--- src/rtl/instruction_fetch_unit.sv ---
// IF-stage fetch unit: owns the PC, fetches one word per req/gnt/rvalid transaction
// and feeds the IF/ID register through a one-entry skid buffer with redirect support.
module instruction_fetch_unit #(
    parameter logic [31:0] RESET_PC = 32'h0000_0000
) (
    input  logic        clk,
    input  logic        reset,
    output logic        imem_req,
    output logic [31:0] imem_addr,
    input  logic        imem_gnt,
    input  logic        imem_rvalid,
    input  logic [31:0] imem_rdata,
    input  logic        stall,
    input  logic        redirect_valid,
    input  logic [31:0] redirect_target,
    output logic [31:0] next_instruction,
    output logic [31:0] supposed_next_address,
    output logic        fetch_valid
);

    // state   | meaning
    // ADDR    | request issued, waiting for gnt
    // WAIT    | address granted, waiting for rvalid
    // HOLD    | word parked in skid buffer until decode accepts
    // DISCARD | wrong-path response still in flight, drop it
    typedef enum logic [1:0] {
        S_ADDR    = 2'd0,
        S_WAIT    = 2'd1,
        S_HOLD    = 2'd2,
        S_DISCARD = 2'd3
    } state_t;

    state_t      state_q;
    logic [31:0] pc_q;
    logic [31:0] instr_q;
    logic [31:0] sna_q;
    logic        valid_q;
    logic [31:0] skid_q;

    logic [31:0] pc_plus4;
    logic        consumed;
    logic        out_free;

    assign pc_plus4 = pc_q + 32'd4;
    assign consumed = valid_q && !stall;
    assign out_free = !valid_q || !stall;

    assign imem_req              = (state_q == S_ADDR);
    assign imem_addr             = pc_q;
    assign next_instruction      = instr_q;
    assign supposed_next_address = sna_q;
    assign fetch_valid           = valid_q;

    always_ff @(posedge clk or negedge reset) begin
        if (!reset) begin
            state_q <= S_ADDR;
            pc_q    <= RESET_PC & ~32'h3;
            instr_q <= '0;
            sna_q   <= '0;
            valid_q <= 1'b0;
            skid_q  <= '0;
        end else if (redirect_valid) begin
            // Redirect flushes IF/ID and the skid buffer regardless of stall.
            pc_q    <= redirect_target & ~32'h3;
            valid_q <= 1'b0;
            instr_q <= '0;
            skid_q  <= '0;
            case (state_q)
                S_ADDR:    state_q <= imem_gnt    ? S_DISCARD : S_ADDR;
                S_WAIT:    state_q <= imem_rvalid ? S_ADDR    : S_DISCARD;
                S_HOLD:    state_q <= S_ADDR;
                S_DISCARD: state_q <= imem_rvalid ? S_ADDR    : S_DISCARD;
                default:   state_q <= S_ADDR;
            endcase
        end else begin
            if (consumed) begin
                valid_q <= 1'b0;
                instr_q <= '0;
            end
            case (state_q)
                S_ADDR: begin
                    if (imem_gnt) state_q <= S_WAIT;
                end
                S_WAIT: begin
                    if (imem_rvalid) begin
                        pc_q <= pc_plus4;
                        if (out_free) begin
                            instr_q <= imem_rdata;
                            sna_q   <= pc_plus4;
                            valid_q <= 1'b1;
                            state_q <= S_ADDR;
                        end else begin
                            skid_q  <= imem_rdata;
                            state_q <= S_HOLD;
                        end
                    end
                end
                S_HOLD: begin
                    // pc already points past the parked word.
                    if (!stall) begin
                        instr_q <= skid_q;
                        sna_q   <= pc_q;
                        valid_q <= 1'b1;
                        skid_q  <= '0;
                        state_q <= S_ADDR;
                    end
                end
                S_DISCARD: begin
                    if (imem_rvalid) state_q <= S_ADDR;
                end
                default: state_q <= S_ADDR;
            endcase
        end
    end

endmodule

--- config.mk ---
export PLATFORM = ihp-sg13g2
export DESIGN_NAME = instruction_fetch_unit
export DESIGN_NICKNAME = d
export VERILOG_FILES = /design/src/rtl/instruction_fetch_unit.sv
export SDC_FILE = /design/constraint.sdc
export NUM_CORES = 1
export LEC_CHECK = 0
export BUFFER_PORTS_ARGS = -buffer_cell sg13g2_buf_2
export CAP_MARGIN = 30
export CORE_ASPECT_RATIO = 0.8
export CORE_MARGIN = 20
export CORE_UTILIZATION = 49
export CTS_CLUSTER_SIZE = 6
export DETAILED_ROUTE_END_ITERATION = 10
export PLACE_DENSITY_LB_ADDON = 0.05
export SYNTH_ARGS = -nofsm -noshare
export SYNTH_HDL_FRONTEND = slang
export SYNTH_SLANG_ARGS = --single-unit
--- constraint.sdc ---
create_clock -name clk -period 1.65 [get_ports clk]
set_clock_uncertainty 0.2 [all_clocks]
set_input_delay 0.2475 -clock clk [delete_from_list [all_inputs] [get_ports clk]]
set_output_delay 0.2475 -clock clk [all_outputs]
set_load 0.1 [all_outputs]
## Word-level counts from Yosys, hierarchy flattened

Cells that the tools add are included.

- Bits in registers: 131
- Latch bits: 0
- Bits in writable memories: 0
- Bits in read-only memories: 0
- Output and inout bits: 98
- Logic and storage cells: 67
- Memories kept: 0

- Add/sub/neg operators: 1
- $mul: 0
- Div/mod/pow operators: 0
- Order comparisons: 0
- Eq/ne operators: 11
- Shifts and indexed selects: 0
- Muxes and demuxes: 34
- Bitwise gates (word level): 1
- Reduce and logical (&&, ||, !) cells: 14

Operator list:

| cell | number |
|---|---|
| $mux 32 | 15 |
| $pmux 32 s2 | 3 |
| $add 32x3->32 const B | 1 |
| $mux 2 | 8 |
| $ne 3x3->1 const B | 4 |
| $pmux 2 s4 | 1 |
| $reduce_and 4->1 | 2 |
| $ne 2x2->1 const B | 3 |
| $pmux 2 s3 | 1 |
| $reduce_bool 2->1 | 3 |
| $mux 1 | 5 |
| $reduce_and 5->1 | 1 |
| $eq 2x2->1 const B | 2 |
| $ne 3x1->1 const B | 1 |
| $reduce_bool 3->1 | 1 |
| $eq 2x1->1 const B | 1 |
| $logic_not 1->1 | 2 |
| $logic_not 2->1 | 1 |
| $pmux 1 s2 | 1 |
| $reduce_and 2->1 | 1 |
| $reduce_or 2->1 | 1 |
| $logic_and 1x1->1 | 1 |
| $logic_or 1x1->1 | 1 |
| $not 1->1 | 1 |

## Longest topological paths before layout

Gate-level depths: netlist (run 1).

- Word-level depth: 7
- Depth in mapped cells: 8
- Gate-level depth less buffers: 5

## Worst setup path after synthesis (run 1)

Ideal clock, no wire load.

- Path type: register to register
- From: reg pc_q[10] (netlist: imem_addr[10])
- To: reg pc_q[23] (netlist: imem_addr[23])
- Library setup time: 0.130 ns
- Arrival time: 1.662 ns
- Data required time: 1.320 ns
- Setup slack: -0.341 ns
- Cell stages (with the launch flop): 8
- Period minus slack after synthesis: 1.991 ns
- Cells stage by stage: dfrbpq_1 -> buf_8 -> nand4_1 -> nor4_2 -> buf_8 -> nand4_1 -> xor2_1 -> o21ai_1

- Longest elaborated chain between the ends: 4

Ends and longest elaborated chain:

| what | line | RTL |
|---|---|---|
| from (decl) | 34 | `logic [31:0] pc_q;` |
| from (signal assigned) | 57 | `pc_q <= RESET_PC & ~32'h3;` |
| from (signal assigned) | 64 | `pc_q <= redirect_target & ~32'h3;` |
| from (signal assigned) | 86 | `pc_q <= pc_plus4;` |
| $add 32x3->32 | 44 | `assign pc_plus4 = pc_q + 32'd4;` |
| $mux 32 | 85 | `if (imem_rvalid) begin` |
| $mux 32 | 80 | `case (state_q)` |
| $mux 32 | 62 | `end else if (redirect_valid) begin` |

Every way passes these cells. The select of a mux whose other input is x is not followed.
A chain may end at the register's enable or synchronous reset.

## Final worst setup path (run 1)

- From: reg pc_q[12] (netlist: imem_addr[12])
- To: reg pc_q[29] (netlist: imem_addr[29])

Same word-level chain as after synthesis.

==> results of run 1 <==
-- state kept, by name, indices dropped and copies added (netlist names) --
register and cells:
supposed_next_address 30, next_instruction 32, fetch_valid 1, state_q 2
imem_addr 30, skid_q 32
-- how the worst max path moves through the flow --
stage	startpoint	endpoint	slack, ns	cells after the start
2_1_floorplan	imem_addr[10]	imem_addr[23]	-0.11	7
3_3_place_gp	imem_rvalid	imem_addr[10]	0.09	8
3_5_place_dp	imem_rvalid	imem_addr[10]	0.03	8
4_1_cts	imem_addr[12]	supposed_next_address[28]	0.06	8
5_1_grt	imem_addr[12]	imem_addr[29]	-0.03	8
6_report	imem_addr[12]	imem_addr[29]	0.09	8
-- placed cells by master, fill, tap and decap left out, types with 2 or more instances in the layout --
cell type / n
inv_1: 40
buf_16: 16
buf_4: 3
buf_2: 184
xnor2_1: 21
xor2_1: 39
nand2b_1: 3
nand4_1: 21
nor3_1: 11
nor2_1: 46
nor2b_1: 2
dlygate4sd3_1: 66
and3_1: 2
a21oi_1: 66
a22oi_1: 64
and2_1: 8
nor4_2: 2
dfrbpq_1: 110
nand3_1: 18
buf_1: 76
buf_8: 45
o21ai_1: 30
nand2_1: 71
and4_1: 2
nor4_1: 2
tielo: 4
dfrbpq_2: 17
nand2_2: 3
nand3b_1: 2
-- layer usage --
| layer | part of all wire (%) | up-vias |
|---|---|---|
| Metal1 | - | 2978 |
| Metal2 | 54 | 2628 |
| Metal3 | 44 | 107 |
| Metal4 | 2.1 | 3 |
| Metal5 | 0.063 | - |
-- per-stage QoR --
step	cells	cell area (µm²)	TNS [ns]	power, µW	worst slack [ns]
after floorplan	650	11200	-1.39	7170	-0.113
after global placement	857	13100	0	7890	0.0866
after detailed placement	857	13100	0	7920	0.0344
after CTS	979	15800	0	12100	0.0601
after global routing	981	15800	-0.0802	12400	-0.0290
final	981	15800	0	12100	0.0876
-- power groups by stage --
stage                     combinational [µW]  sequential, µW  clock (µW)
after floorplan                          545            6630           0
after global placement                  2850            5040           0
after detailed placement                2870            5050           0
after CTS                               2990            5030        4100
after global routing                    3110            5060        4260
final                                   2970            5030        4070
-- area by class of cell --
cell class	instances	area, µm²
flip-flops and latches	127	6250
fillers	927	5850
multi-input cells	420	4180
repair buffers	335	3580
clock buffers	55	1550
inverters	39	212
tie cells	4	29.0
clock inverters	1	5.44
-- cell families (layout without fill, tap and decap cells) --
| logic type | after synthesis | count (layout) | share of synthesized area (%) |
|---|---|---|---|
| and+or+nand+nor | 197 | 197 | 15.1 |
| AOI/OAI and AO/OA | 162 | 162 | 14.3 |
| DFF | 127 | 127 | 55.8 |
| buffers and inverters | 99 | 430 | 6.83 |
| xor gates and xnor gates | 60 | 60 | 7.81 |
| other | 1 | 4 | 0.0651 |
| muxes | 1 | 1 | 0.163 |
-- what timing repair did --
| item | CTS | global route |
|---|---|---|
| endpoints found under the setup margin | 0 | 24 |
| hold endpoints to repair | 99 | 0 |
| hold buffers | 66 | 0 |
| resized for setup | 0 | 5 |
| setup buffers | 0 | 2 |
-- worst reg2reg max path, stage delays in order (launching register included) --
cell and delay (ns):
dfrbpq_2 0.21, nand4_1 0.12, buf_2 0.12, nor4_2 0.15, buf_2 0.14, buf_2 0.11
nand4_1 0.15, xor2_1 0.13, o21ai_1 0.09
==> run_results.csv, run 1 <==
group,metric,value,unit
logic_synthesis,synthTopCellsByCount,"127 x dfrbpq_1, 73 x nand2_1, 66 x a21oi_1",
floorplanning,start_util,51.5,%
clock_tree,htree_levels,5,
floorplanning,core,21700,µm²
min_path,hp-class,"in -> reg",
pwr,intPower,8420,µW
logic_synthesis,ys_types,32,
logic_synthesis,synth_most_common_cell,"dfrbpq_1",
timing,slew_viol_final,0,
timing,finalHoldViolCount,0,
clock_tree,cts_root_buf,"buf_8",
final_layout,diodes,0,
timing,setup_viol,0,
clock_tree,clock-sinks,127,
worst_setup_path,critPathArrivalTime,1.59,ns
logic_synthesis,synth_top_area_share,55.8,%
worst_setup_path,end_kind,"flop",
logic_synthesis,syn_inst,647,
pwr,p_leak,0.509,µW
logic_synthesis,seq_area_frac_synth,55.8,%
global_route,metal3_usage,15.4,%
global_route,grt_max_degree,17,
worst_setup_path,cp_top_family,"simple AND/OR/NAND/NOR gates",
timing,grt_setup_unrepaired,"true",
pwr,clockPowerShare,33.7,%
detailed_routing,vias,5716,
pwr,max-vdd-ir-drop,0.0101,V
job,maxCapViolations,0,
global_route,grt-ovfl-total,0,
global_route,grt.metal2_usage,24.6,%
detailed_routing,avgRoutedWirePerCell,27.3,µm
clock_tree,clk_latency,0.36,ns
floorplanning,die_area,36500,µm²
final_layout,drive_gt1_share,27.9,%
timing,fin_crit_sh,94.7,%
worst_setup_path,timing.reg2reg.setup_slack,0.09,ns
logic_synthesis,syn_area_per_cell,17.2,µm²
worst_setup_path,cp_num_buf_inv,3,
pwr,seqPwrFrac,41.6,%
final_layout,syn2layout_area_growth,41.7,%
worst_setup_path,cp.required,1.68,ns
worst_setup_path,crit_slowest_cell,"dfrbpq_2",
worst_setup_path,reg2reg_depth,8,
timing,min_period,1.56,ns
logic_synthesis,ys_ff_latch,127,
pwr,power_density,764,nW/µm²
global_route,grt_pass1_vias,5969,
run_status,violations,"fanout limit",
detailed_routing,drtIter0Drc,327,
pwr,switching_share,30.3,%
logic_synthesis,synth.area.top_cells,"dfrbpq_1 56%, a22oi_1 6.2%, a21oi_1 5.4%",
detailed_routing,route.metal4.wl,568,µm
worst_setup_path,cp-start-kind,"flop",
floorplanning,rows,34,
global_route,grt_pass1_wl,41400,µm
global_route,grt_busiest_layer,"Metal2",
detailed_routing,dr.pass1.iters,4,
detailed_routing,wl_metal2,14500,µm
min_path,hold_start,"redirect_valid",
logic_synthesis,ys_warn_count,1,
timing,slew_headroom,85.5,%
final_layout,utilization,73.0,%
floorplanning,num_io_pins,168,
final_layout,final_nets,1046,
timing,max_freq,640,MHz
floorplanning,die_w,209,µm
place,hpwlAfterDp,19900,µm
global_route,antenna_found_initial,0,
clock_tree,cts_buffers,49,
worst_setup_path,crit_fanout,5,
min_path,hold_end,"next_instruction[2]",
run_status,outcome,"complete, but fails checks",
min_path,hold_depth,3,
detailed_routing,post-route-drc-count,0,
timing,worst_pin_slew,0.364,ns
global_route,grt_usage,9.78,%
timing,drv_fanout,1,
place,portBuffers,161,
worst_setup_path,r2r-end,"imem_addr[29]",
logic_synthesis,synth_area,11200,µm²
detailed_routing,wirelength,26800,µm
worst_setup_path,crit_type,"reg -> reg",
clock_tree,cts.clk_slew.worst_paths,0.02,ns
worst_setup_path,r2r-start,"imem_addr[12]",
worst_setup_path,cp_cell_sequence,"nand4_1, buf_2, nor4_2, buf_2, buf_2, nand4_1, xor2_1, o21ai_1",
floorplanning,die_h,175,µm
detailed_routing,metal3_length,11800,µm
pwr,netSwitchingPower,3650,µW
detailed_routing,antenna_left,0,
timing,holdWs,0.0259,ns
detailed_routing,viasPerCell,5.83,
place,place_congestion,0.534,
clock_tree,clockBufferDepth,3,
floorplanning,n_tap_cell,0,
pwr,comb_power_share,24.6,%
worst_setup_path,slowest_delay,0.21,ns
clock_tree,cts_tree,"done",
worst_setup_path,path_common_cell,"buf_2",
logic_synthesis,synthFlopType,"dfrbpq_1",
logic_synthesis,synth_top_area_cell,"dfrbpq_1",
global_route,use_metal4,0,%
Power figures use the tool's default switching activity.
==> run 2, diff against run 1 <==
--- a/config.mk
+++ b/config.mk
@@ -7,2 +7,3 @@
 export LEC_CHECK = 0
+export ABC_AREA = 1
 export BUFFER_PORTS_ARGS = -buffer_cell sg13g2_buf_2
@@ -15,2 +16,3 @@
 export PLACE_DENSITY_LB_ADDON = 0.05
+export REMOVE_ABC_BUFFERS = 1
 export SYNTH_ARGS = -nofsm -noshare
--- a/constraint.sdc
+++ b/constraint.sdc
@@ -4,2 +4,2 @@
 set_output_delay 0.2475 -clock clk [all_outputs]
-set_load 0.1 [all_outputs]
+set_load 0.01 [all_outputs]
==> run 2 against run 1 <==
- the flow finishes with violations (fanout limit, setup timing)
- sequential power increased by 4.2%
- largest power group unchanged
- clock power shrank 1%
- sequential cell count did not move
- final area rose by 0.86%
- synthesized area decreased by 1.4%
- wire length is 5.4% higher
- largest cell class unchanged
==> run_results.csv, run 2 <==
group,metric,value,unit
detailed_routing,vias,6075,
floorplanning,die_h,174,µm
worst_setup_path,crit_type,"reg -> reg",
job,maxCapViolations,0,
detailed_routing,wirelength,28300,µm
clock_tree,clk_latency,0.36,ns
detailed_routing,antenna_left,0,
clock_tree,clockBufferDepth,3,
timing,drv_fanout,1,
logic_synthesis,ys_types,20,
final_layout,syn2layout_area_growth,44.9,%
logic_synthesis,synth_most_common_cell,"dfrbpq_1",
place,portBuffers,161,
timing,finalHoldViolCount,0,
timing,max_freq,400,MHz
global_route,grt_pass1_vias,6424,
clock_tree,cts_tree,"done",
timing,slew_headroom,90.4,%
place,dp_cells,938,
worst_setup_path,cp.required,1.70,ns
final_layout,drive_gt1_share,24.4,%
logic_synthesis,ys_ff_latch,127,
min_path,hp-class,"in -> reg",
detailed_routing,dr.pass1.iters,4,
timing,holdWs,0.0558,ns
pwr,power_density,727,nW/µm²
run_status,outcome,"complete, but fails checks",
final_layout,fin_area,15900,µm²
timing,min_period,2.50,ns
detailed_routing,avgRoutedWirePerCell,26.5,µm
final_layout,diodes,0,
timing,worst_pin_slew,0.241,ns
pwr,p_leak,0.484,µW
final_layout,nFillCells,929,
worst_setup_path,critPathArrivalTime,2.55,ns
logic_synthesis,synthTopCellsByCount,"127 x dfrbpq_1, 104 x inv_1, 104 x o21ai_1",
run_status,violations,"fanout limit, setup timing",
global_route,grt_max_degree,17,
clock_tree,cts.clk_slew.worst_paths,0.03,ns
clock_tree,cts_buffers,49,
logic_synthesis,synth_top_area_share,56.6,%
floorplanning,num_io_pins,168,
logic_synthesis,seq_area_frac_synth,56.6,%
global_route,antenna_found_initial,0,
floorplanning,n_tap_cell,0,
timing,fin_ws,-0.853,ns
floorplanning,rows,34,
pwr,max-vdd-ir-drop,0.0115,V
detailed_routing,drtIter0Drc,311,
timing,fin_crit_sh,152,%
final_layout,final_common_cell,"buf_2",
place,hpwlAfterDp,21000,µm
logic_synthesis,synth_top_area_cell,"dfrbpq_1",
timing,grt_setup_unrepaired,"true",
floorplanning,die_area,36100,µm²
logic_synthesis,syn_area_per_cell,15.9,µm²
floorplanning,core,21500,µm²
clock_tree,cts_root_buf,"buf_8",
timing,setup_viol,34,
detailed_routing,post-route-drc-count,0,
logic_synthesis,synth.area.top_cells,"dfrbpq_1 57%, o21ai_1 8.6%, a22oi_1 6.1%",
worst_setup_path,end_kind,"flop",
logic_synthesis,synth_area,11000,µm²
logic_synthesis,ys_warn_count,1,
floorplanning,die_w,208,µm
final_layout,fin_cells,1066,
detailed_routing,viasPerCell,5.70,
clock_tree,htree_levels,5,
place,place_congestion,0.538,
floorplanning,start_util,51.2,%
worst_setup_path,cp-start-kind,"flop",
logic_synthesis,synthFlopType,"dfrbpq_1",
global_route,grt-ovfl-total,0,
worst_setup_path,crit_fanout,7,
global_route,grt_pass1_wl,43500,µm
clock_tree,clock-sinks,127,
logic_synthesis,syn_inst,693,
global_route,grt_usage,10.3,%
final_layout,final_cell_mix,"181 x buf_2, 127 x dfrbpq_1, 111 x buf_1",
timing,slew_viol_final,0,
final_layout,final_nets,1137,
place,placed_area,13200,µm²
==> run 2: repair_timing <==
action                                  4_1_cts  5_1_grt
setup buffers                                21        8
endpoints found under the setup margin       32       84
endpoints found under the hold margin        99        0
hold buffers                                 66        0
gates resized for setup                       9       20
pin swaps                                     5        7
==> run 2: worst paths after layout <==
kind / slack [ns] / cells past startpoint / to / from
worst max-delay path: -0.85 / 18 / supposed_next_address[31] / imem_addr[3]
worst min-delay path: 0.06 / 5 / state_q[1] / stall
worst max register to register: -0.85 / 18 / supposed_next_address[31] / imem_addr[3]
worst min register to register: 0.09 / 2 / skid_q[29] / skid_q[29]
max in group asynchronous: 0.47 / 5 / skid_q[31] / reset
min in group asynchronous: 0.32 / 2 / supposed_next_address[9] / reset
==> run 2: cells by family (layout without fill, tap and decap cells) <==
group	Yosys count	in the layout	synth area share (%)
and+or+nand+nor	149	149	10.7
AOI/OAI and AO/OA	244	244	21.4
DFF	127	127	56.6
other	1	4	0.0660
buffers and inverters	150	520	8.33
xor gates and xnor gates	22	22	2.90
==> run 2: stage by stage <==
| step | utilization (%) | power, µW | setup TNS (ns) | setup slack [ns] |
|---|---|---|---|---|
| 3_3_place_gp | 61.3 | 7370 | -11.19 | -0.627 |
| 6_report | 74.3 | 11600 | -18.07 | -0.853 |
| 2_1_floorplan | - | 6220 | -184.67 | -2.79 |
| 5_1_grt | 74.3 | 12000 | -26.73 | -1.12 |
| 3_5_place_dp | 61.3 | 7410 | -14.23 | -0.770 |
| 4_1_cts | 74.2 | 11600 | -19.04 | -0.753 |
==> run 2: worst max-delay path: stages, from the launching register on <==
cell and delay, ns:
dfrbpq_1 0.18, nand3_1 0.12, nor3_2 0.10, nand4_1 0.15, nor3_2 0.13, buf_1 0.11
nand4_1 0.12, buf_2 0.12, nor3_2 0.09, nand4_1 0.17, nor3_2 0.11, nand4_1 0.16
nor3_2 0.13, buf_8 0.12, nand3_1 0.12, nand2_1 0.07, nand3_1 0.09, nand2_1 0.07
nand2_2 0.04
==> run 2: final cells by class <==
cell class / count / area, µm² / share of cell area, %
multi-input combinational: 415 / 3910 / 24.6
sequential: 127 / 6220 / 39.0
clock inverter: 1 / 5.44 / 0.0341
clock buffer: 49 / 1500 / 9.44
tie: 4 / 29.0 / 0.182
timing repair buffer: 366 / 3700 / 23.2
inverter: 104 / 572 / 3.59
==> run 2: routing by layer <==
metal | wire (µm) | GRT usage [%] | share of wire (%) | vias to the layer above
Metal4 | 417 | 0.145 | 1.5 | 2
Metal2 | 15300 | 25.6 | 54 | 2822
Metal1 | - | - | - | 3161
Metal5 | 2 | 0 | 0.0071 | -
Metal3 | 12600 | 16.5 | 44 | 90
==> run 2: where the power goes <==
group	internal (µW)	switching [µW]	total, µW
Clock	2870	1160	4030
Combinational	989	1340	2330
Sequential	5000	244	5240
==> run 3, diff against run 2 <==
--- a/config.mk
+++ b/config.mk
@@ -13,3 +13,2 @@
 export CORE_UTILIZATION = 49
-export CTS_CLUSTER_SIZE = 6
 export DETAILED_ROUTE_END_ITERATION = 10
==> constraint.sdc (replaced) <==
create_clock -name clk -period 1.65 [get_ports clk]
set_clock_uncertainty 0.2 [all_clocks]
set_input_delay 0.0825 -clock clk [delete_from_list [all_inputs] [get_ports clk]]
set_output_delay 0.0825 -clock clk [all_outputs]
set_load 0.01 [all_outputs]
==> run 3 against run 2 <==
- the flow still finishes with violations (fanout limit, setup timing)
- combinational power about the same
- highest routed layer is now Metal4
- global-route usage is 0.16 points higher
- critical endpoint is now imem_addr[31]
- total power about the same
==> run_results.csv, run 3 (synthesized netlist as in run 2, its figures left out) <==
group,metric,value,unit
run_status,outcome,"complete, but fails checks",
run_status,violations,"fanout limit, setup timing",
final_layout,syn2layout_area_growth,46.0,%
worst_setup_path,critPathArrivalTime,2.59,ns
floorplanning,core,21500,µm²
final_layout,drive_gt1_share,24.8,%
global_route,grt_pass1_wl,44000,µm
global_route,grt_max_degree,17,
final_layout,regArea,6220,µm²
worst_setup_path,crit_type,"reg -> reg",
clock_tree,cts_buffers,49,
floorplanning,die_area,36100,µm²
worst_setup_path,path_common_cell,"nor3_2",
pwr,max-vdd-ir-drop,0.0135,V
global_route,antenna_found_initial,0,
global_route,grt-ovfl-total,0,
worst_setup_path,end_kind,"flop",
place,hpwlAfterDp,20800,µm
final_layout,final_common_cell,"buf_2",
clock_tree,cts_root_buf,"buf_8",
final_layout,multi_input_area,3920,µm²
global_route,grt_usage,10.5,%
timing,drv_fanout,1,
detailed_routing,antenna_left,0,
floorplanning,rows,34,
worst_setup_path,crit_fanout,6,
timing,min_period,2.56,ns
place,portBuffers,161,
clock_tree,clockBufferDepth,3,
timing,fin_ws,-0.915,ns
floorplanning,die_h,174,µm
detailed_routing,vias,6145,
clock_tree,clock-sinks,127,
timing,slew_headroom,89.9,%
final_layout,diodes,0,
timing,grt_setup_unrepaired,"true",
clock_tree,cts.clk_slew.worst_paths,0.02,ns
floorplanning,num_io_pins,168,
detailed_routing,post-route-drc-count,0,
place,place_congestion,0.539,
timing,max_freq,390,MHz
detailed_routing,avgRoutedWirePerCell,26.4,µm
final_layout,final_cell_mix,"179 x buf_2, 127 x dfrbpq_1, 107 x buf_1",
timing,worst_pin_slew,0.253,ns
final_layout,nFillCells,914,
worst_setup_path,cp.required,1.68,ns
final_layout,fin_cells,1069,
worst_setup_path,slowest_delay,0.18,ns
worst_setup_path,cp_cell_sequence,"nand3_1, nor3_2, nand4_1, nor3_2, buf_1, nand4_1, buf_2, nor3_2, nand4_1, nor3_2, nand4_1, nor3_2, buf_8, nand3_1, xnor2_1, o21ai_1",
timing,slew_viol_final,0,
detailed_routing,wirelength,28200,µm
pwr,power_density,722,nW/µm²
place,dp_cells,937,
timing,holdWs,0.0781,ns
floorplanning,start_util,51.2,%
final_layout,final_nets,1140,
global_route,grt_pass1_vias,6524,
clock_tree,cts_tree,"done",
clock_tree,clk_latency,0.36,ns
worst_setup_path,crit_slowest_cell,"dfrbpq_1",
detailed_routing,drtIter0Drc,295,
floorplanning,n_tap_cell,0,
job,maxCapViolations,0,
detailed_routing,viasPerCell,5.75,
pwr,p_leak,0.483,µW
detailed_routing,dr.pass1.iters,4,
timing,finalSetupTns,-19.01,ns
floorplanning,die_w,208,µm
min_path,hp-class,"in -> reg",
place,place_ws,-0.718,ns
timing,finalHoldViolCount,0,
timing,setup_viol,34,
worst_setup_path,cp-start-kind,"flop",
clock_tree,htree_levels,5,
timing,fin_crit_sh,155,%
run 3: cell count changes in the layout (fill, tap and decap cells not counted), sizes merged:
cell / delta
dlygate4sd3: +3
run 3: worst max-delay path, delay by kind of cell (launching register included):
kind / cells / cell delay, ns
simple gates: 11 / 1.50
buf+inv: 3 / 0.32
flops: 1 / 0.18
xor+xnor: 1 / 0.14
compound gates: 1 / 0.10
run 3: path summary, 6_finish.rpt:
check / cells after the start / slack, ns / to / from
hold / removal: 4 / 0.08 / skid_q[31] / imem_rdata[31]
min in group asynchronous: 2 / 0.18 / supposed_next_address[11] / reset
hold reg to reg: 2 / 0.09 / skid_q[13] / skid_q[13]
setup reg to reg: 16 / -0.91 / imem_addr[31] / imem_addr[3]
max in group asynchronous: 5 / 0.63 / skid_q[16] / reset
setup / recovery: 16 / -0.91 / imem_addr[31] / imem_addr[3]
run 3: stage by stage:
step	power [µW]	utilization [%]	area, µm²
global placement	7370	61.6	13200
CTS	11600	75.3	16200
finish	11600	74.8	16100
global route	12000	74.8	16100
floorplan	6220	-	10700
detailed placement	7420	61.6	13200
run 3: area by class of cell:
class | instances | share of cell area [%]
sequential | 127 | 38.7
multi-input combinational | 415 | 24.4
timing repair buffer | 369 | 23.7
clock buffer | 49 | 9.37
inverter | 104 | 3.56
tie | 4 | 0.181
clock inverter | 1 | 0.0339
run 3: what timing repair did:
action,in CTS,in global routing
endpoints found under the hold margin,112,0
setup buffers,47,10
setup endpoints to repair,33,115
pin swaps,4,18
resized for setup,11,16
hold buffers,69,0
run 3: power breakdown:
group          switching (µW)  internal, µW
combinational            1320           997
clock                    1160          2870
sequential                246          5000
run 3: per-layer routing:
layer / routed length [µm] / GRT usage [%] / up-vias / part of all wire [%]
Metal1: - / - / 3170 / -
Metal2: 15100 / 26.5 / 2831 / 53
Metal3: 12500 / 16.3 / 144 / 44
Metal4: 688 / 0.182 / 0 / 2.4
Metal5: 0 / 0 / - / 0
